This design was run with a modified .lib file in place of the original IHP SG13G2 PDK's. Gate delays, capacitances and power were changed (see the excerpt below), so these are not the results of the original IHP SG13G2. The PDK's .lef, .gds and wire RC files are unchanged.

File: src/rtl/scratch_mem_arbiter.sv
// Three-way round-robin arbiter for the shared scratch memory.
// It holds ownership per requester and checks every address against the configured memory depth.
module scratch_mem_arbiter #(
    parameter int ADDR_W   = 16,
    parameter int DATA_W   = 128,
    parameter int MAX_HOLD = 256
) (
    input  logic                  clock,
    input  logic                  reset,
    input  logic [2:0]            req,
    input  logic [2:0]            req_we,
    input  logic [3*ADDR_W-1:0]   req_waddr,
    input  logic [3*DATA_W-1:0]   req_wdata,
    input  logic [3*ADDR_W-1:0]   req_raddr0,
    input  logic [3*ADDR_W-1:0]   req_raddr1,
    input  logic [16:0]           scratch_mem_depth,
    input  logic                  clear_fault,
    output logic [2:0]            grant,
    output logic [2:0]            rd_valid,
    output logic                  scratch_mem_WE,
    output logic [ADDR_W-1:0]     scratch_mem_waddr,
    output logic [ADDR_W-1:0]     scratch_mem_raddr0,
    output logic [ADDR_W-1:0]     scratch_mem_raddr1,
    output logic [DATA_W-1:0]     scratch_mem_wdata,
    output logic                  scratch_mem_overflow_fault
);

    localparam int          CMP_W     = (ADDR_W > 17) ? ADDR_W : 17;
    localparam logic [15:0] HOLD_LAST = 16'(MAX_HOLD - 1);

    typedef enum logic {ST_IDLE, ST_OWNED} state_t;

    state_t              r_state, w_state_nxt;
    logic [1:0]          r_owner, w_owner_nxt;
    logic [1:0]          r_last, w_last_nxt;
    logic [15:0]         r_hold, w_hold_nxt;
    logic [2:0]          r_grant, w_grant_nxt;
    logic [2:0]          r_rd_valid;
    logic                r_fault;

    logic                w_owned;
    logic                w_we_sel;
    logic [ADDR_W-1:0]   w_waddr, w_raddr0, w_raddr1;
    logic [DATA_W-1:0]   w_wdata;
    logic [CMP_W-1:0]    w_depth_ext;
    logic                w_wr_oob, w_rd_oob;

    // The search starts one past the previous owner, so the previous owner is tried last.
    function automatic logic [1:0] rr_pick(input logic [2:0] rq, input logic [1:0] last);
        logic [1:0] c0, c1, c2;
        c0 = (last == 2'd2) ? 2'd0 : last + 2'd1;
        c1 = (c0 == 2'd2) ? 2'd0 : c0 + 2'd1;
        c2 = (c1 == 2'd2) ? 2'd0 : c1 + 2'd1;
        if (rq[c0])      return c0;
        else if (rq[c1]) return c1;
        else             return c2;
    endfunction

    always_ff @(posedge clock or negedge reset) begin
        if (!reset) begin
            r_state    <= ST_IDLE;
            r_owner    <= 2'd0;
            r_last     <= 2'd2;
            r_hold     <= 16'd0;
            r_grant    <= 3'b000;
            r_rd_valid <= 3'b000;
        end else begin
            r_state    <= w_state_nxt;
            r_owner    <= w_owner_nxt;
            r_last     <= w_last_nxt;
            r_hold     <= w_hold_nxt;
            r_grant    <= w_grant_nxt;
            r_rd_valid <= r_grant;
        end
    end

    always_comb begin
        w_state_nxt = r_state;
        w_owner_nxt = r_owner;
        w_last_nxt  = r_last;
        w_hold_nxt  = r_hold;
        case (r_state)
            ST_IDLE: begin
                if (|req) begin
                    w_state_nxt = ST_OWNED;
                    w_owner_nxt = rr_pick(req, r_last);
                    w_last_nxt  = w_owner_nxt;
                    w_hold_nxt  = 16'd0;
                end
            end
            default: begin
                if (!w_we_sel_req(req, r_owner) || (r_hold == HOLD_LAST)) begin
                    w_state_nxt = ST_IDLE;
                end else if (r_hold != 16'hFFFF) begin
                    w_hold_nxt = r_hold + 16'd1;
                end
            end
        endcase
        w_grant_nxt = (w_state_nxt == ST_OWNED) ? 3'(3'b001 << w_owner_nxt) : 3'b000;
    end

    function automatic logic w_we_sel_req(input logic [2:0] v, input logic [1:0] idx);
        case (idx)
            2'd0:    return v[0];
            2'd1:    return v[1];
            default: return v[2];
        endcase
    endfunction

    // The owner's request is steered to the memory port; everything is zero while idle.
    always_comb begin
        w_waddr  = '0;
        w_raddr0 = '0;
        w_raddr1 = '0;
        w_wdata  = '0;
        case (r_owner)
            2'd0: begin
                w_waddr  = req_waddr[0*ADDR_W +: ADDR_W];
                w_raddr0 = req_raddr0[0*ADDR_W +: ADDR_W];
                w_raddr1 = req_raddr1[0*ADDR_W +: ADDR_W];
                w_wdata  = req_wdata[0*DATA_W +: DATA_W];
            end
            2'd1: begin
                w_waddr  = req_waddr[1*ADDR_W +: ADDR_W];
                w_raddr0 = req_raddr0[1*ADDR_W +: ADDR_W];
                w_raddr1 = req_raddr1[1*ADDR_W +: ADDR_W];
                w_wdata  = req_wdata[1*DATA_W +: DATA_W];
            end
            default: begin
                w_waddr  = req_waddr[2*ADDR_W +: ADDR_W];
                w_raddr0 = req_raddr0[2*ADDR_W +: ADDR_W];
                w_raddr1 = req_raddr1[2*ADDR_W +: ADDR_W];
                w_wdata  = req_wdata[2*DATA_W +: DATA_W];
            end
        endcase
    end

    assign w_owned     = (r_state == ST_OWNED);
    assign w_we_sel    = w_we_sel_req(req_we, r_owner);
    assign w_depth_ext = CMP_W'(scratch_mem_depth);
    assign w_wr_oob    = w_owned && w_we_sel && (CMP_W'(w_waddr) >= w_depth_ext);
    assign w_rd_oob    = w_owned && ((CMP_W'(w_raddr0) >= w_depth_ext) ||
                                     (CMP_W'(w_raddr1) >= w_depth_ext));

    // A new violation beats a simultaneous clear.
    always_ff @(posedge clock or negedge reset) begin
        if (!reset)                    r_fault <= 1'b0;
        else if (w_wr_oob || w_rd_oob) r_fault <= 1'b1;
        else if (clear_fault)          r_fault <= 1'b0;
    end

    assign grant                      = r_grant;
    assign rd_valid                   = r_rd_valid;
    assign scratch_mem_overflow_fault = r_fault;
    assign scratch_mem_WE             = w_owned && w_we_sel && !r_fault &&
                                        (CMP_W'(w_waddr) < w_depth_ext);
    assign scratch_mem_waddr          = w_owned ? w_waddr  : '0;
    assign scratch_mem_raddr0         = w_owned ? w_raddr0 : '0;
    assign scratch_mem_raddr1         = w_owned ? w_raddr1 : '0;
    assign scratch_mem_wdata          = w_owned ? w_wdata  : '0;

endmodule

File: config.mk
export PLATFORM = ihp-sg13g2
export DESIGN_NAME = scratch_mem_arbiter
export DESIGN_NICKNAME = d
export VERILOG_FILES = /design/src/rtl/scratch_mem_arbiter.sv
export SDC_FILE = /design/constraint.sdc
export NUM_CORES = 1
export LEC_CHECK = 0
export BUFFER_PORTS_ARGS = -buffer_cell sg13g2_buf_2
export CAP_MARGIN = 20
export CORE_AREA = 18 18 238 241
export CTS_CLUSTER_DIAMETER = 40
export DETAILED_ROUTE_END_ITERATION = 8
export DIE_AREA = 0 0 256 259
export GPL_ROUTABILITY_DRIVEN = 1
export LIB_FILES = /design/modified/sg13g2_stdcell_typ_1p20V_25C.lib
export SYNTH_ARGS = -nofsm -noshare
export SYNTH_HDL_FRONTEND = slang
export SYNTH_SLANG_ARGS = --single-unit
File: constraint.sdc
create_clock -name clock -period 1.4 [get_ports clock]
set_input_delay 0.21 -clock clock [delete_from_list [all_inputs] [get_ports clock]]
set_output_delay 0.21 -clock clock [all_outputs]
set_load 0.03 [all_outputs]
File: ihp-sg13g2_excerpts/config.mk
# From ihp-sg13g2/config.mk (excerpt)
# The design's config.mk overrides what is set with ?=.
export DONT_USE_CELLS += \
sg13g2_lgcp_1 \
sg13g2_sighold \
sg13g2_slgcp_1 \
sg13g2_dfrbp_2
export IO_PLACER_V ?= Metal2
export IO_PLACER_H ?= Metal3
export MIN_ROUTING_LAYER    ?= Metal2
export MAX_ROUTING_LAYER    ?= Metal5
File: ihp-sg13g2_excerpts/tech.lef
# From ihp-sg13g2/lef/sg13g2_tech.lef (excerpt)
LAYER Metal2
  TYPE ROUTING ;
  DIRECTION VERTICAL ;
  PITCH 0.48 ;
  WIDTH 0.20 ;
END Metal2
LAYER Metal3
  TYPE ROUTING ;
  DIRECTION HORIZONTAL ;
  PITCH 0.42 ;
  WIDTH 0.20 ;
END Metal3
LAYER Metal4
  TYPE ROUTING ;
  DIRECTION VERTICAL ;
  PITCH 0.48 ;
  WIDTH 0.20 ;
END Metal4
LAYER Metal5
  TYPE ROUTING ;
  DIRECTION HORIZONTAL ;
  PITCH 0.42 ;
  WIDTH 0.20 ;
END Metal5
# From ihp-sg13g2/lef/sg13g2_stdcell.lef (excerpt)
SITE CoreSite
  CLASS CORE ;
  SIZE 0.48 BY 3.78 ;
END CoreSite
File: ihp-sg13g2_excerpts/setRC.tcl
# From ihp-sg13g2/setRC.tcl (excerpt)
# kohm/um and pF/um, for estimates until the routed wires are extracted.
set_layer_rc -layer Metal2 -resistance 2.53519E-03 -capacitance 1.69121E-04
set_layer_rc -layer Metal3 -resistance 1.54329E-03 -capacitance 1.82832E-04
set_layer_rc -layer Metal4 -resistance 6.31424E-04 -capacitance 1.66454E-04
set_layer_rc -layer Metal5 -resistance 6.84051E-04 -capacitance 8.57431E-05
set_wire_rc -signal -resistance 2.07259E-03 -capacitance 1.73072E-04
set_wire_rc -clock -resistance 2.48603E-03 -capacitance 1.44812E-04
File: ihp-sg13g2_excerpts/modified/cells.lib
/* Modified .lib (not the original IHP SG13G2 values) */
/* Excerpt of the modified library that the flow read. Cells: for some kinds of gate, the type with
   the most instances after synthesis (run 1). Some cells of the worst setup path after synthesis
   (run 1) are included. Some of that path's arcs have their delay table, with only the index points
   near the path's slews and loads. Where several tables fit an arc's edges, the slowest sets its
   delay; tables that set no delay on this path are left out. The other tables are samples, cut to
   their first index points. Everything else is left out. */
/* /design/modified/sg13g2_stdcell_typ_1p20V_25C.lib (modified) */
library (sg13g2_stdcell_typ_1p20V_25C) {
  delay_model : table_lookup;
  capacitive_load_unit (1,pf);
  leakage_power_unit : "1pW";
  time_unit : "1ns";
  voltage_unit : "1V";
  input_threshold_pct_fall : 50;
  input_threshold_pct_rise : 50;
  nom_voltage : 1.2;
  output_threshold_pct_fall : 50;
  output_threshold_pct_rise : 50;
  slew_lower_threshold_pct_fall : 20;
  slew_lower_threshold_pct_rise : 20;
  slew_upper_threshold_pct_fall : 80;
  slew_upper_threshold_pct_rise : 80;
  power_lut_template (POWER_7x7ds1) {
    variable_1 : input_transition_time;
    variable_2 : total_output_net_capacitance;
  }
  lu_table_template (TIMING_DELAY_7x7ds1) {
    variable_1 : input_net_transition;
    variable_2 : total_output_net_capacitance;
  }
  cell (sg13g2_a21oi_1) {
    area : 9.072;
    cell_leakage_power : 78.9891;
    pin (Y) {
      direction : "output";
      function : "!((A1*A2)+B1)";
      max_capacitance : 0.3;
      internal_power () {
        related_pin : "B1";
        rise_power (POWER_7x7ds1) {
          index_1 ("0.0186, 0.0966");
          index_2 ("0.001, 0.0234");
          values ( \
            "0.00264574, 0.00317362", \
            "0.00257561, 0.00288001" \
          );
        }
      }
    }
    pin (A1) {
      direction : "input";
      capacitance : 0.00286322;
      rise_capacitance : 0.00283662;
      fall_capacitance : 0.00288982;
    }
    pin (A2) {
      direction : "input";
      capacitance : 0.00289702;
      rise_capacitance : 0.00294103;
      fall_capacitance : 0.002853;
    }
    pin (B1) {
      direction : "input";
      capacitance : 0.00273438;
      rise_capacitance : 0.00280136;
      fall_capacitance : 0.0026674;
    }
  }
  cell (sg13g2_a22oi_1) {
    area : 10.8486;
    pin (Y) {
      direction : "output";
      function : "!((A1*A2)+(B1*B2))";
      max_capacitance : 0.3;
      timing () {
        related_pin : "B1";
        timing_sense : negative_unate;
        timing_type : combinational;
        when : "(A1 * !A2)";
        cell_rise (TIMING_DELAY_7x7ds1) {
          index_1 ("0.0186, 0.0966");
          index_2 ("0.001, 0.0234");
          values ( \
            "0.0364878, 0.121142", \
            "0.0560599, 0.144145" \
          );
        }
      }
    }
    pin (A1) {
      direction : "input";
      capacitance : 0.00294843;
      rise_capacitance : 0.00292654;
      fall_capacitance : 0.00297032;
    }
    pin (A2) {
      direction : "input";
      capacitance : 0.00294091;
      rise_capacitance : 0.00298971;
      fall_capacitance : 0.00289211;
    }
    pin (B1) {
      direction : "input";
      capacitance : 0.00288598;
      rise_capacitance : 0.0030163;
      fall_capacitance : 0.00275567;
    }
    pin (B2) {
      direction : "input";
      capacitance : 0.00286462;
      rise_capacitance : 0.00292485;
      fall_capacitance : 0.0028044;
    }
  }
  cell (sg13g2_and2_1) {
    area : 9.072;
    cell_leakage_power : 55.044;
    pin (X) {
      direction : "output";
      function : "(A*B)";
      max_capacitance : 0.3;
      timing () {
        related_pin : "A";
        timing_sense : positive_unate;
        timing_type : combinational;
        cell_rise (TIMING_DELAY_7x7ds1) {
          index_1 ("0.0186, 0.0966, 0.174");
          index_2 ("0.001, 0.0234, 0.039");
          values ( \
            "0.0669605, 0.136433, 0.180573", \
            "0.0994721, 0.169927, 0.213991", \
            "0.120807, 0.192097, 0.236388" \
          );
        }
      }
    }
    pin (A) {
      direction : "input";
      capacitance : 0.00310192;
      rise_capacitance : 0.00310413;
      fall_capacitance : 0.0030997;
    }
    pin (B) {
      direction : "input";
      capacitance : 0.00309407;
      rise_capacitance : 0.00315919;
      fall_capacitance : 0.00302894;
    }
  }
  cell (sg13g2_buf_1) {
    area : 7.2576;
    cell_leakage_power : 86.0473;
    pin (X) {
      direction : "output";
      function : "A";
      max_capacitance : 0.3;
    }
    pin (A) {
      direction : "input";
      capacitance : 0.00303294;
      rise_capacitance : 0.00307226;
      fall_capacitance : 0.00299363;
    }
  }
  cell (sg13g2_buf_8) {
    area : 23.5872;
    pin (X) {
      direction : "output";
      function : "A";
      max_capacitance : 2.4;
      timing () {
        related_pin : "A";
        timing_sense : positive_unate;
        timing_type : combinational;
        cell_rise (TIMING_DELAY_7x7ds1) {
          index_1 ("0.0186, 0.0966, 0.174");
          index_2 ("0.001, 0.1872");
          values ( \
            "0.0379919, 0.0875235", \
            "0.0637014, 0.114033", \
            "0.0804277, 0.132094" \
          );
        }
      }
    }
    pin (A) {
      direction : "input";
      capacitance : 0.0114781;
      rise_capacitance : 0.0116699;
      fall_capacitance : 0.0112864;
    }
  }
  cell (sg13g2_dfrbpq_1) {
    area : 48.9888;
    cell_leakage_power : 367.572;
    pin (Q) {
      direction : "output";
      function : "IQ";
      max_capacitance : 0.3;
      timing () {
        related_pin : "CLK";
        timing_sense : non_unate;
        timing_type : rising_edge;
        cell_rise (TIMING_DELAY_7x7ds1) {
          index_1 ("0.0186, 0.0966");
          index_2 ("0.001, 0.0234, 0.039");
          values ( \
            "0.154749, 0.21934, 0.262223", \
            "0.191944, 0.257105, 0.300103" \
          );
        }
      }
    }
    pin (CLK) {
      direction : "input";
      capacitance : 0.00335131;
      rise_capacitance : 0.00359291;
      fall_capacitance : 0.00306944;
    }
    pin (D) {
      direction : "input";
      capacitance : 0.00171774;
      rise_capacitance : 0.00170553;
      fall_capacitance : 0.00172996;
    }
    pin (RESET_B) {
      direction : "input";
      capacitance : 0.00615486;
      rise_capacitance : 0.00616687;
      fall_capacitance : 0.00614484;
    }
    ff (IQ,IQN) {
      clear : "RESET_B'";
      clocked_on : "CLK";
      next_state : "D";
    }
  }
  cell (sg13g2_inv_1) {
    area : 5.4432;
    cell_leakage_power : 40.322;
    pin (Y) {
      direction : "output";
      function : "!(A)";
      max_capacitance : 0.3;
      timing () {
        related_pin : "A";
        timing_sense : negative_unate;
        timing_type : combinational;
        cell_rise (TIMING_DELAY_7x7ds1) {
          index_1 ("0.0186, 0.0966, 0.174");
          index_2 ("0.001, 0.0234, 0.039");
          values ( \
            "0.0189195, 0.0781051, 0.117886", \
            "0.0366467, 0.117189, 0.158555", \
            "0.0455026, 0.148148, 0.194338" \
          );
        }
      }
    }
    pin (A) {
      direction : "input";
      capacitance : 0.00395708;
      rise_capacitance : 0.0040285;
      fall_capacitance : 0.00388568;
    }
  }
  cell (sg13g2_mux2_1) {
    area : 18.144;
    cell_leakage_power : 105.926;
    pin (X) {
      direction : "output";
      function : "(!S*A0)+(S*A1)";
      max_capacitance : 0.3;
      timing () {
        related_pin : "A1";
        timing_sense : positive_unate;
        timing_type : combinational;
        cell_fall (TIMING_DELAY_7x7ds1) {
          index_1 ("0.0186, 0.0966, 0.174");
          index_2 ("0.001, 0.0234");
          values ( \
            "0.0853543, 0.151156", \
            "0.113234, 0.179905", \
            "0.134375, 0.202916" \
          );
        }
      }
      internal_power () {
        related_pin : "S";
        rise_power (POWER_7x7ds1) {
          index_1 ("0.0186, 0.0966");
          index_2 ("0.001, 0.0234, 0.039");
          values ( \
            "0.0160659, 0.0167395, 0.0167882", \
            "0.0159042, 0.0165437, 0.0166471" \
          );
        }
      }
    }
    pin (A0) {
      direction : "input";
      capacitance : 0.00392058;
      rise_capacitance : 0.00398044;
      fall_capacitance : 0.00386069;
    }
    pin (A1) {
      direction : "input";
      capacitance : 0.0040673;
      rise_capacitance : 0.00412693;
      fall_capacitance : 0.00400767;
    }
    pin (S) {
      direction : "input";
      capacitance : 0.00712094;
      rise_capacitance : 0.00718619;
      fall_capacitance : 0.00705568;
    }
  }
  cell (sg13g2_nand2_1) {
    area : 7.2576;
    cell_leakage_power : 63.3716;
    pin (Y) {
      direction : "output";
      function : "!(A*B)";
      max_capacitance : 0.3;
      timing () {
        related_pin : "A";
        timing_sense : negative_unate;
        timing_type : combinational;
        cell_rise (TIMING_DELAY_7x7ds1) {
          index_1 ("0.0186, 0.0966");
          index_2 ("0.001, 0.0234, 0.039");
          values ( \
            "0.0211277, 0.0807801, 0.120989", \
            "0.0406462, 0.120447, 0.162091" \
          );
        }
      }
      internal_power () {
        related_pin : "B";
        rise_power (POWER_7x7ds1) {
          index_1 ("0.0186, 0.0966, 0.174");
          index_2 ("0.001, 0.0234, 0.039");
          values ( \
            "0.00234014, 0.00251714, 0.00248753", \
            "0.00215713, 0.00235383, 0.00236007", \
            "0.0022967, 0.00227985, 0.00232437" \
          );
        }
      }
    }
    pin (A) {
      direction : "input";
      capacitance : 0.00401144;
      rise_capacitance : 0.00406942;
      fall_capacitance : 0.00395347;
    }
    pin (B) {
      direction : "input";
      capacitance : 0.00413959;
      rise_capacitance : 0.00430348;
      fall_capacitance : 0.00397568;
    }
  }
  cell (sg13g2_nor2_1) {
    area : 7.2576;
    cell_leakage_power : 35.6571;
    pin (Y) {
      direction : "output";
      function : "!(A+B)";
      max_capacitance : 0.3;
    }
    pin (A) {
      direction : "input";
      capacitance : 0.00331434;
      rise_capacitance : 0.00328328;
      fall_capacitance : 0.00334541;
    }
    pin (B) {
      direction : "input";
      capacitance : 0.00318178;
      rise_capacitance : 0.00326212;
      fall_capacitance : 0.00310142;
    }
  }
  cell (sg13g2_nor3_1) {
    area : 9.072;
    pin (Y) {
      direction : "output";
      function : "!(A+B+C)";
      max_capacitance : 0.3;
      timing () {
        related_pin : "A";
        timing_sense : negative_unate;
        timing_type : combinational;
        cell_rise (TIMING_DELAY_7x7ds1) {
          index_1 ("0.0186, 0.0966");
          index_2 ("0.0234, 0.039");
          values ( \
            "0.24253, 0.362685", \
            "0.266626, 0.387158" \
          );
        }
      }
    }
    pin (A) {
      direction : "input";
      capacitance : 0.00328197;
      rise_capacitance : 0.00323744;
      fall_capacitance : 0.00332648;
    }
    pin (B) {
      direction : "input";
      capacitance : 0.00329426;
      rise_capacitance : 0.00328379;
      fall_capacitance : 0.00330475;
    }
    pin (C) {
      direction : "input";
      capacitance : 0.00315965;
      rise_capacitance : 0.00324404;
      fall_capacitance : 0.00307526;
    }
  }
  cell (sg13g2_o21ai_1) {
    area : 9.072;
    cell_leakage_power : 70.9184;
    pin (Y) {
      direction : "output";
      function : "!((A1+A2)*B1)";
      max_capacitance : 0.3;
      timing () {
        related_pin : "A1";
        timing_sense : negative_unate;
        timing_type : combinational;
        cell_fall (TIMING_DELAY_7x7ds1) {
          index_1 ("0.0186, 0.0966");
          index_2 ("0.001, 0.0234, 0.039");
          values ( \
            "0.028269, 0.0862442, 0.125719", \
            "0.0446594, 0.107699, 0.147458" \
          );
        }
      }
    }
    pin (A1) {
      direction : "input";
      capacitance : 0.00465274;
      rise_capacitance : 0.00478057;
      fall_capacitance : 0.00452491;
    }
    pin (A2) {
      direction : "input";
      capacitance : 0.00461003;
      rise_capacitance : 0.00486801;
      fall_capacitance : 0.00435205;
    }
    pin (B1) {
      direction : "input";
      capacitance : 0.00442929;
      rise_capacitance : 0.00455348;
      fall_capacitance : 0.0043051;
    }
  }
  cell (sg13g2_or2_1) {
    area : 9.072;
    cell_leakage_power : 86.1713;
    pin (X) {
      direction : "output";
      function : "(A+B)";
      max_capacitance : 0.3;
      timing () {
        related_pin : "A";
        timing_sense : positive_unate;
        timing_type : combinational;
        cell_rise (TIMING_DELAY_7x7ds1) {
          index_1 ("0.0186, 0.0966, 0.174");
          index_2 ("0.001, 0.0234");
          values ( \
            "0.03382, 0.0734046", \
            "0.0561182, 0.0960168", \
            "0.0704982, 0.110918" \
          );
        }
      }
    }
    pin (A) {
      direction : "input";
      capacitance : 0.00283906;
      rise_capacitance : 0.00282819;
      fall_capacitance : 0.00284992;
    }
    pin (B) {
      direction : "input";
      capacitance : 0.00264169;
      rise_capacitance : 0.0027013;
      fall_capacitance : 0.00258206;
    }
  }
  cell (sg13g2_xnor2_1) {
    area : 14.5152;
    cell_leakage_power : 107.122;
    pin (Y) {
      direction : "output";
      function : "!(A^B)";
      max_capacitance : 0.3;
      timing () {
        related_pin : "A";
        timing_sense : non_unate;
        timing_type : combinational;
        cell_rise (TIMING_DELAY_7x7ds1) {
          index_1 ("0.0186, 0.0966, 0.174");
          index_2 ("0.001, 0.0234, 0.039");
          values ( \
            "0.0435169, 0.149132, 0.221078", \
            "0.0655502, 0.174866, 0.247103", \
            "0.0792378, 0.197094, 0.269954" \
          );
        }
      }
    }
    pin (A) {
      direction : "input";
      capacitance : 0.00736454;
      rise_capacitance : 0.00740802;
      fall_capacitance : 0.00732107;
    }
    pin (B) {
      direction : "input";
      capacitance : 0.00666569;
      rise_capacitance : 0.00669359;
      fall_capacitance : 0.00663778;
    }
  }
}
# results with the modified .lib
Cells and area after synthesis (run 1), for the excerpt's cell types
Cells by type: nand2_1 (count 283, area of all instances 2053.9 µm²); mux2_1 (count 196, area of all instances 3556.2 µm²); a21oi_1 (count 162, area of all instances 1469.7 µm²); nor2_1 (count 71, area of all instances 515.3 µm²); buf_1 (count 70, area of all instances 508.0 µm²); o21ai_1 (count 43, area of all instances 390.1 µm²); and2_1 (count 39, area of all instances 353.8 µm²); inv_1 (count 39, area of all instances 212.3 µm²); dfrbpq_1 (count 28, area of all instances 1371.7 µm²); a22oi_1 (count 21, area of all instances 227.8 µm²); nor3_1 (count 17, area of all instances 154.2 µm²); xnor2_1 (count 11, area of all instances 159.7 µm²); or2_1 (count 9, area of all instances 81.6 µm²); buf_8 (count 5, area of all instances 117.9 µm²); other types (21) (count 102, area of all instances 1183.0 µm²); total (count 1096, area of all instances 12355.3 µm²).

Slew, load and delay along the worst setup path after synthesis (run 1)
Ideal clock, no wire load.

Path kind: reg2out. Launch clock arrival: 0.0000 ns.

Arc by arc: dfrbpq_1 (arc CLK to Q, edges rise to rise, input transition 0.0000 ns, fanout 1, load capacitance 0.0117 pF, cell delay 0.1766 ns, arrival at the output 0.1766 ns); buf_8 (arc A to X, edges rise to rise, input transition 0.0575 ns, fanout 10, load capacitance 0.0606 pF, cell delay 0.0668 ns, arrival at the output 0.2434 ns); buf_2 (arc A to X, edges rise to rise, input transition 0.0303 ns, fanout 10, load capacitance 0.0687 pF, cell delay 0.1106 ns, arrival at the output 0.3540 ns); mux2_1 (arc S to X, edges rise to fall, input transition 0.1009 ns, fanout 1, load capacitance 0.0040 pF, cell delay 0.1602 ns, arrival at the output 0.5142 ns); mux2_1 (arc A1 to X, edges fall to fall, input transition 0.0331 ns, fanout 3, load capacitance 0.0124 pF, cell delay 0.1242 ns, arrival at the output 0.6384 ns); a22oi_1 (arc B1 to Y, edges fall to rise, input transition 0.0544 ns, fanout 1, load capacitance 0.0033 pF, cell delay 0.0543 ns, arrival at the output 0.6927 ns); nor2_1 (arc A to Y, edges rise to fall, input transition 0.0465 ns, fanout 1, load capacitance 0.0028 pF, cell delay 0.0346 ns, arrival at the output 0.7272 ns); a221oi_1 (arc B2 to Y, edges fall to rise, input transition 0.0226 ns, fanout 1, load capacitance 0.0048 pF, cell delay 0.0912 ns, arrival at the output 0.8185 ns); o21ai_1 (arc A1 to Y, edges rise to fall, input transition 0.0826 ns, fanout 2, load capacitance 0.0078 pF, cell delay 0.0607 ns, arrival at the output 0.8792 ns); nor3_1 (arc A to Y, edges fall to rise, input transition 0.0430 ns, fanout 1, load capacitance 0.0300 pF, cell delay 0.3010 ns, arrival at the output 1.1802 ns).

Arrival: 1.1802 ns. Required time: 1.1900 ns. Path slack: 0.0098 ns.

# results with the modified .lib
==> results of run 1 <==
## layout make-up
cell class                      instances  area [um2]
Sequential cell                        28        1380
Clock buffer                            5         118
Timing Repair Buffer                  948        8650
Multi-Input combinational cell        937       10100
Inverter                               40         220
Fill cell                            3165       27700
## cells in the mapped netlist, drive strengths merged, types with 8 or more instances
cell type / number
buf: 91
a22oi: 21
inv: 40
or2: 10
nand2b: 18
mux2: 197
dfrbpq: 28
nor4: 8
nand2: 283
o21ai: 43
a221oi: 12
xnor2: 11
and2: 39
nand3: 14
a21oi: 163
nor2: 72
nor3: 18
## metal layers
metal   GRT usage (%)  vias up
Metal4          0.311        2
Metal1              -     5494
Metal2           27.5     5099
Metal5              0        -
Metal3           19.3      345
## power breakdown
group          total (uW)  switching (uW)  internal [uW]
clock network         497             227            268
registers            1570             110           1460
logic               16000            8890           7090
## cells in the final DEF (no fill, tap or decap), types with 24 or more instances in the layout
cell type / instances
buf_2: 786
nand2_1: 281
mux2_1: 195
a21oi_1: 155
buf_1: 129
nor2_1: 70
o21ai_1: 43
inv_1: 39
and2_1: 39
dfrbpq_1: 25
buf_4: 24
## worst max-delay path: stages (launching register included)
cell      delay [ns]
dfrbpq_2        0.19
buf_8           0.07
buf_16          0.05
buf_8           0.04
mux2_1          0.13
mux2_1          0.13
o21ai_1         0.07
nand3_1         0.09
a221oi_1        0.13
nor4_2          0.07
nor3_2          0.10
buf_2           0.10
## flip-flops by register name, indices dropped and copies added (netlist names)
name,count
r_owner,2
r_last,2
r_state,1
grant,3
scratch_mem_overflow_fault,1
r_hold,16
rd_valid,3
## kinds of logic (layout without fill, tap and decap cells)
family | Yosys count | after routing | share of synthesized area, %
XOR/XNOR | 16 | 16 | 1.88
AO/OA/AOI/OAI | 242 | 242 | 18.7
flip-flops | 28 | 28 | 11.1
multiplexers | 197 | 197 | 28.9
AND/OR/NAND/NOR | 482 | 482 | 31.0
buffers and inverters | 131 | 993 | 8.33
## final timing paths
kind                                 startpoint                                     end  slack (ns)  cells past startpoint
max                        r_owner[0]$_DFF_PN0_                          scratch_mem_WE       -0.09                     11
min                          grant[0]$_DFF_PN0_                   rd_valid[0]$_DFF_PN0_        0.23                      0
max reg2reg                r_owner[0]$_DFF_PN0_  scratch_mem_overflow_fault$_DFFE_PN0P_       -0.05                     12
min reg2reg                  grant[0]$_DFF_PN0_                   rd_valid[0]$_DFF_PN0_        0.23                      0
max in group asynchronous                 reset                       r_state$_DFF_PN0_        0.75                      3
min in group asynchronous                 reset                   rd_valid[2]$_DFF_PN0_        0.32                      1
## per-stage QoR
stage                     utilization, %  cells
after floorplan                        -   1096
after global placement              41.2   1939
after detailed placement            41.2   1939
after CTS                           42.0   1950
after global routing                42.5   1958
final                               42.5   1958
## repair_timing
item / in CTS / in global routing
endpoints found under the setup margin: 101 / 107
setup buffers: 7 / 10
hold endpoints to repair: 0 / 0
pin swaps: 17 / 20
resized for setup: 48 / 43
==> run_results.csv, run 1 <==
group,metric,value,unit
status,outcome,"finished with violations",
status,violations,"negative setup slack",
floorplan,rows,58,
route,highest_layer,"Metal5",
route,wl_metal2,31200,um
synthesis,synth_cell_types,35,
synthesis,synth-seq-cells,28,
clocking,cts.sinks,28,
setup_path,worstPathArrival,1.28,ns
setup_path,worstPathRequired,1.19,ns
synthesis,yosysWarnings,1,
route,vias,10940,
synthesis,syn-cell-area,12400,um2
hold_path,min_path_type,"reg -> reg",
synthesis,seq_area_frac_synth,11.1,%
finish,stdcell_area,20400,um2
timing,period_minus_slack,1.49,ns
timing,layout_setup_ws,-0.0880,ns
grt,grt_max_degree,9,
timing,worst_slew_pin_slew,0.224,ns
placed_design,portBuffers,737,
synthesis,netlist_top_cells_area,"mux2_1, nand2_1, a21oi_1",
clocking,cts_made_buffers,5,
clocking,hold_buffers,0,
run,max_cap_viol_count,0,
clocking,cts_tree,"done",
setup_path,critPathKind,"reg -> out",
setup_path,critPathLaunchType,"flip-flop",
timing,slew_headroom,91.1,%
timing,finalSetupTns,-0.142,ns
route,drtPass1Iterations,5,
finish,drive_above_1_share,43.5,%
grt,grt.overflow.total,0,
pwr,p_total,18000,uW
placed_design,post-place-ws,-0.117,ns
finish,final_nets,2514,
timing,fin_worst_skew,0.00171,ns
floorplan,die-area,66300,um2
pwr,powerDensity,883,nW/um2
route,avgViaCountPerCell,5.59,
synthesis,synth_fp_nets,1650,
finish,antenna_cells,0,
timing,setup_viol,2,
synthesis,yosys.area.top_type_share,28.8,%
grt,antenna_found_initial,0,
floorplan,n_tap_cell,0,
timing,period_share,106,%
floorplan,coreArea,48100,um2
clocking,clk_latency,0.10,ns
floorplan,fp.dieW,256,um
synthesis,synth_largest_area_cell,"mux2_1",
placed_design,place_area,19800,um2
setup_path,crit_path_end_kind,"output port",
grt,grt_pass1_wl,86100,um
pwr,leakagePower,0.954,uW
pwr,peakVddDrop,0.0211,V
grt,grt_pass1_vias,10991,
synthesis,syn_inst,1096,
clocking,clkTransAtPathRegs,0.02,ns
timing,timing.hold.ws,0.232,ns
route,wirelength,63100,um
route,dr_wl_metal4,2740,um
route,drcViolationCount,0,
floorplan,ios,738,
route,wire_per_inst,32.2,um
route,drt_iter0_markers,666,
finish,syn_to_final_growth,65.4,%
clocking,cts_max_path_buffers,2,
clocking,h-tree-depth,2,
timing,max_freq,0.672,GHz
grt,grt_usage,11.5,%
timing,drv_fanout,0,
route,drtAntennaViolNets,0,
timing,rsz0062_at_grt,"yes",
floorplan,die_y,259,um
placed_design,globalplace.congestion,0.649,
clocking,root_buffer,"buf_8",
placed_design,dpl.hpwl,56900,um
timing,drv_slew,0,
route,metal3WireLength,29100,um
timing,hold_viol,0,
setup_path,path_max_fanout,7,
synthesis,ys.flop_type,"dfrbpq_1",
floorplan,initial_core_util,25.7,%
synthesis,avgSynthCellArea,11.3,um2
No activity file was read; power rests on OpenSTA's default activity.
==> run 2, diff against run 1 <==
--- a/config.mk
+++ b/config.mk
@@ -7,11 +7,12 @@
 export LEC_CHECK = 0
 export BUFFER_PORTS_ARGS = -buffer_cell sg13g2_buf_2
 export CAP_MARGIN = 20
-export CORE_AREA = 18 18 238 241
+export CORE_AREA = 24 24 231 234
 export CTS_CLUSTER_DIAMETER = 40
 export DETAILED_ROUTE_END_ITERATION = 8
-export DIE_AREA = 0 0 256 259
+export DIE_AREA = 0 0 255 258
 export GPL_ROUTABILITY_DRIVEN = 1
+export GPL_TIMING_DRIVEN = 0
 export LIB_FILES = /design/modified/sg13g2_stdcell_typ_1p20V_25C.lib
 export SYNTH_ARGS = -nofsm -noshare
 export SYNTH_HDL_FRONTEND = slang
# results with the modified .lib
==> run 2 against run 1 <==
Against the previous run: the flow still finishes with violations (negative setup slack); clock skew hardly changed; setup slack better by 0.0034 ns; via count rose by 8.8%; core utilization is 13 points higher; critical path depth is the same; flip-flop and latch count stayed put; sequential power is essentially flat; non-clock buffer count fell by 3; die area decreased by 0.78%; cell count is 0.15% lower; sequential share of layout area fell by 0.88 points; critical path type unchanged; critical endpoint unchanged.
==> run_results.csv, run 2 (synthesis results as in run 1) <==
group,metric,value,unit
setup_path,worstPathArrival,1.27,ns
timing,layout_setup_ws,-0.0846,ns
finish,post-route-util,55.9,%
placed_design,dpl.hpwl,70100,um
timing,drv_slew,0,
placed_design,globalplace.congestion,0.767,
hold_path,min_path_type,"reg -> reg",
timing,rsz0062_at_grt,"yes",
grt,grtUsagemetal2,34.0,%
pwr,peakVddDrop,0.0289,V
finish,syn_to_final_growth,91.1,%
route,drtAntennaViolNets,0,
pwr,p_total,23500,uW
grt,grt_pass1_wl,103000,um
clocking,cts_max_path_buffers,2,
clocking,clkTransAtPathRegs,0.02,ns
clocking,hold_buffers,0,
route,wl_metal2,37800,um
floorplan,die-area,65800,um2
floorplan,ios,738,
run,max_cap_viol_count,0,
pwr,leakagePower,0.769,uW
grt,metal4_usage,1.70,%
route,dr_wl_metal4,6190,um
timing,slew_headroom,90.1,%
finish,largest_register_ffs,16,
floorplan,rows,54,
route,wire_per_inst,40.9,um
placed_design,place_area,19600,um2
route,vias,11901,
setup_path,critPathKind,"reg -> out",
grt,metal3_usage,24.0,%
finish,final_cells,1955,
timing,period_share,106,%
grt,grt_usage,14.6,%
route,drtPass1Iterations,5,
route,avgViaCountPerCell,6.09,
grt,grt.overflow.total,0,
timing,max_freq,0.674,GHz
floorplan,die_y,258,um
setup_path,path_max_fanout,8,
route,wirelength,80000,um
grt,grt_max_degree,9,
clocking,cts_made_buffers,5,
timing,hold_viol,0,
timing,fin_worst_skew,0.00174,ns
setup_path,path_cells,"buf_16, buf_16, buf_16, mux2_1, mux2_1, o21ai_1, nand3_1, a221oi_1, nor4_2, nor3_2, buf_4",
floorplan,fp.dieW,255,um
clocking,clk_latency,0.10,ns
setup_path,timing.critical_path.mode_cell,"buf_16",
timing,period_minus_slack,1.48,ns
finish,drive_above_1_share,52.7,%
finish,final_nets,2511,
grt,grt_pass1_vias,11469,
finish,final_common_cell,"buf_2",
timing,setup_viol,35,
timing,drv_fanout,0,
grt,busiest_layer,"Metal2",
finish,antenna_cells,0,
floorplan,initial_core_util,29.3,%
placed_design,post-place-ws,-0.847,ns
placed_design,post-place-cells,1912,
setup_path,slowest_delay,0.21,ns
grt,antenna_found_initial,0,
finish,top_register,"r_hold",
status,outcome,"finished with violations",
clocking,cts.sinks,28,
route,drcViolationCount,0,
setup_path,critPathLaunchType,"flip-flop",
placed_design,portBuffers,731,
setup_path,crit_path_end_kind,"output port",
route,metal3WireLength,35800,um
clocking,h-tree-depth,2,
finish,stdcell_area,23600,um2
setup_path,worstPathRequired,1.19,ns
setup_path,critPathSlowestCell,"dfrbpq_2",
floorplan,n_tap_cell,0,
status,violations,"negative setup slack",
route,drt_iter0_markers,1056,
floorplan,coreArea,42200,um2
clocking,cts_tree,"done",
pwr,powerDensity,994,nW/um2
clocking,root_buffer,"buf_8",
finish,mostFrequentLayoutCells,"buf_2, nand2_1, mux2_1",
timing,worst_slew_pin_slew,0.247,ns
## run 2: changes by cell type in the layout (fill, tap and decap cells not counted), sizes merged
cell / change
buf: -3
## run 2: final timing paths
kind                                           start                                     end  slack [ns]  cells after the start
worst max-delay path            r_owner[0]$_DFF_PN0_                          scratch_mem_WE       -0.08                     11
worst min-delay path              grant[0]$_DFF_PN0_                   rd_valid[0]$_DFF_PN0_        0.21                      0
worst max register to register  r_owner[1]$_DFF_PN0_  scratch_mem_overflow_fault$_DFFE_PN0P_       -0.07                     13
worst min register to register    grant[0]$_DFF_PN0_                   rd_valid[0]$_DFF_PN0_        0.21                      0
max in group asynchronous                      reset                   r_hold[5]$_DFFE_PN0P_        0.74                      3
min in group asynchronous                      reset                   rd_valid[2]$_DFF_PN0_        0.43                      2
## run 2: worst max-delay path, delay by kind of cell, from the launching register on
kind / cells / cell delay [ns]
buffers and inverters: 4 / 0.25
and+or+nand+nor: 3 / 0.25
DFF: 1 / 0.21
muxes: 2 / 0.26
AOI/OAI and AO/OA: 2 / 0.19
## run 2: metrics by stage
| stage | hold WS [ns] | setup TNS (ns) |
|---|---|---|
| 2_1_floorplan | 0.264 | 0 |
| 3_3_place_gp | 0.204 | -26.18 |
| 3_5_place_dp | 0.201 | -95.75 |
| 4_1_cts | 0.214 | -1.81 |
| 5_1_grt | 0.218 | -7.68 |
| 6_report | 0.209 | -0.674 |
## run 2: layout make-up
| class | count | area [um2] |
|---|---|---|
| clock buffers | 5 | 118 |
| flip-flops and latches | 28 | 1380 |
| inverters | 40 | 238 |
| fillers | 2440 | 18600 |
| repair buffers | 855 | 9740 |
| multi-input cells | 937 | 10700 |
| plain buffers | 90 | 1470 |
## run 2: metal layers
layer	vias up	share of wire, %
Metal1	5498	-
Metal2	5727	47
Metal3	649	45
Metal4	27	7.7
Metal5	-	0.32
## run 2: report_power, final
group	switching, uW	internal [uW]
Sequential	115	1470
Clock	212	268
Combinational	10900	10600
## run 2: repair_timing
action                     4_1_cts  5_1_grt
setup endpoints to repair      183      129
setup buffers                   22       20
pin swaps                       35      156
resized for setup              298      283
==> run 3, diff against run 2 <==
--- a/config.mk
+++ b/config.mk
@@ -7,13 +7,16 @@
 export LEC_CHECK = 0
 export BUFFER_PORTS_ARGS = -buffer_cell sg13g2_buf_2
 export CAP_MARGIN = 20
-export CORE_AREA = 24 24 231 234
+export CELL_PAD_IN_SITES_DETAIL_PLACEMENT = 1
+export CELL_PAD_IN_SITES_GLOBAL_PLACEMENT = 1
+export CORE_MARGIN = 24
+export CORE_UTILIZATION = 24
 export CTS_CLUSTER_DIAMETER = 40
 export DETAILED_ROUTE_END_ITERATION = 8
-export DIE_AREA = 0 0 255 258
 export GPL_ROUTABILITY_DRIVEN = 1
 export GPL_TIMING_DRIVEN = 0
 export LIB_FILES = /design/modified/sg13g2_stdcell_typ_1p20V_25C.lib
+export PLACE_DENSITY_LB_ADDON = 0.1
 export SYNTH_ARGS = -nofsm -noshare
 export SYNTH_HDL_FRONTEND = slang
 export SYNTH_SLANG_ARGS = --single-unit
# results with the modified .lib
==> run 3 against run 2 <==
Against the previous run: the flow still finishes with violations (negative setup slack); first-iteration DRC count is 37% lower; fmax shrank 2.7%; critical path depth unchanged; flip-flop and latch count unchanged; critical path type unchanged; largest cell class unchanged; largest power group unchanged.
==> run_results.csv, run 3 (synthesis results as in run 1) <==
group,metric,value,unit
timing,hold_viol,0,
pwr,peakVddDrop,0.0134,V
status,outcome,"finished with violations",
timing,period_minus_slack,1.53,ns
clocking,cts.sinks,28,
finish,drive_above_1_share,56.1,%
clocking,cts_max_path_buffers,2,
status,violations,"negative setup slack",
setup_path,cp.depth,11,
setup_path,worstPathArrival,1.32,ns
setup_path,path_cells,"buf_16, buf_8, buf_16, mux2_1, mux2_1, a22oi_1, nand3_1, a221oi_1, nor4_2, nor3_2, buf_4",
floorplan,die_y,275,um
route,avgViaCountPerCell,5.81,
run,max_cap_viol_count,0,
hold_path,holdCritStartpoint,"grant[1]$_DFF_PN0_",
grt,grt_usage,14.2,%
clocking,clkTransAtPathRegs,0.02,ns
hold_path,hold_end,"rd_valid[1]$_DFF_PN0_",
route,dr_wl_metal4,2740,um
pwr,powerDensity,1010,nW/um2
floorplan,coreArea,50500,um2
grt,antenna_found_initial,2,
route,drt_iter0_markers,662,
timing,slew_headroom,91.4,%
route,drtPass1Iterations,4,
timing,timing.hold.ws,0.210,ns
route,vias,11538,
setup_path,cp_num_buf_inv,4,
finish,final_common_cell,"buf_2",
clocking,cts_tree,"done",
setup_path,r2r_setup_slack,-0.11,ns
clocking,hold_buffers,0,
route,drtAntennaViolNets,0,
clocking,cts_made_buffers,5,
grt,grt_max_degree,9,
hold_path,min_path_type,"reg -> reg",
timing,worst_slew_pin_slew,0.215,ns
timing,drv_slew,0,
route,wl_metal2,44300,um
finish,syn_to_final_growth,102,%
setup_path,slowest_delay,0.21,ns
finish,top_register,"r_hold",
placed_design,post-place-ws,-0.953,ns
route,metal3WireLength,41200,um
finish,largest_register_ffs,16,
route,drcViolationCount,0,
floorplan,fp.dieW,275,um
finish,fillers,3732,
placed_design,dpl.hpwl,78500,um
setup_path,worstPathRequired,1.19,ns
setup_path,critPathTopFamily,"multiplexers",
clocking,h-tree-depth,2,
setup_path,reg2reg_to,"scratch_mem_overflow_fault$_DFFE_PN0P_",
placed_design,globalplace.congestion,0.776,
finish,mostFrequentLayoutCells,"buf_2, mux2_1, nand2_1",
timing,drv_fanout,0,
timing,setup_viol,52,
timing,max_freq,0.656,GHz
timing,finalSetupTns,-0.644,ns
route,wirelength,88300,um
pwr,leakagePower,0.908,uW
grt,grt.overflow.total,0,
setup_path,critPathKind,"reg -> out",
setup_path,critPathSlowestCell,"dfrbpq_2",
grt,grt_pass1_vias,11810,
placed_design,portBuffers,731,
floorplan,rows,59,
setup_path,critPathLaunchType,"flip-flop",
floorplan,die-area,75600,um2
floorplan,n_tap_cell,0,
setup_path,crit_path_end_kind,"output port",
finish,final_nets,2542,
setup_path,path_max_fanout,8,
timing,layout_setup_ws,-0.125,ns
floorplan,initial_core_util,24.5,%
setup_path,worstRegToRegCells,15,
clocking,clk_latency,0.10,ns
setup_path,reg2reg_from,"r_owner[0]$_DFF_PN0_",
floorplan,ios,738,
timing,period_share,109,%
grt,grt_pass1_wl,115000,um
timing,rsz0062_at_grt,"yes",
timing,fin_worst_skew,0.00257,ns
clocking,root_buffer,"buf_8",
route,wire_per_inst,44.5,um
hold_path,whs_path_depth,0,
## run 3: changes by cell type in the layout (fill, tap and decap cells not counted), sizes merged
| cell | change |
|---|---|
| buf | +31 |
| antennanp | +1 |
## run 3: report_power, final
part	internal [uW]	switching [uW]
Sequential	1470	116
Combinational	11700	11500
Clock	268	222
## run 3: per-stage QoR
stage | power, uW | instance area (um2) | std cells | utilization, %
2_1_floorplan | 11800 | 12400 | 1096 | -
4_1_cts | 22900 | 23200 | 1952 | 45.9
3_5_place_dp | 17800 | 19600 | 1912 | 38.8
6_report | 25300 | 24900 | 1987 | 49.4
5_1_grt | 26300 | 24900 | 1987 | 49.4
3_3_place_gp | 17000 | 19000 | 1827 | 37.6
## run 3: worst register-to-register path, stage delays in order (launching register included)
cell,delay (ns)
dfrbpq_2,0.21
buf_16,0.07
buf_16,0.05
buf_16,0.04
buf_1,0.06
buf_8,0.05
mux2_1,0.13
o21ai_1,0.15
a22oi_1,0.08
a221oi_1,0.10
buf_2,0.08
nand3b_1,0.08
nor2_1,0.06
or4_1,0.07
a21oi_1,0.02
or4_1,0.12
## run 3: worst max path at each step
stage | from | endpoint
finish | r_owner[0]$_DFF_PN0_ | scratch_mem_WE
global route | r_owner[0]$_DFF_PN0_ | scratch_mem_WE
CTS | r_owner[0]$_DFF_PN0_ | scratch_mem_WE
detailed placement | r_owner[0]$_DFF_PN0_ | scratch_mem_wdata[122]
global placement | r_owner[1]$_DFF_PN0_ | scratch_mem_wdata[101]
floorplan | r_owner[0]$_DFF_PN0_ | scratch_mem_WE
## run 3: routing by layer
layer	global-route usage (%)	share of wire (%)
Metal4	0.558	3.1
Metal5	0.0541	0.028
Metal3	24.1	47
Metal2	33.1	50
## run 3: final cells by class
cell class	instances	area, um2	share of cell area, %
multi-input cells	937	10900	43.8
plain buffers	89	1560	6.24
clock buffers	5	118	0.473
diodes	1	5.44	0.0218
flip-flops and latches	28	1380	5.54
inverters	40	236	0.946
repair buffers	887	10700	42.9
## run 3: what timing repair did
item,CTS,global route
pin swaps,155,102
setup buffers,35,39
gates resized for setup,456,268
endpoints found under the setup margin,186,146
endpoints found under the hold margin,0,0
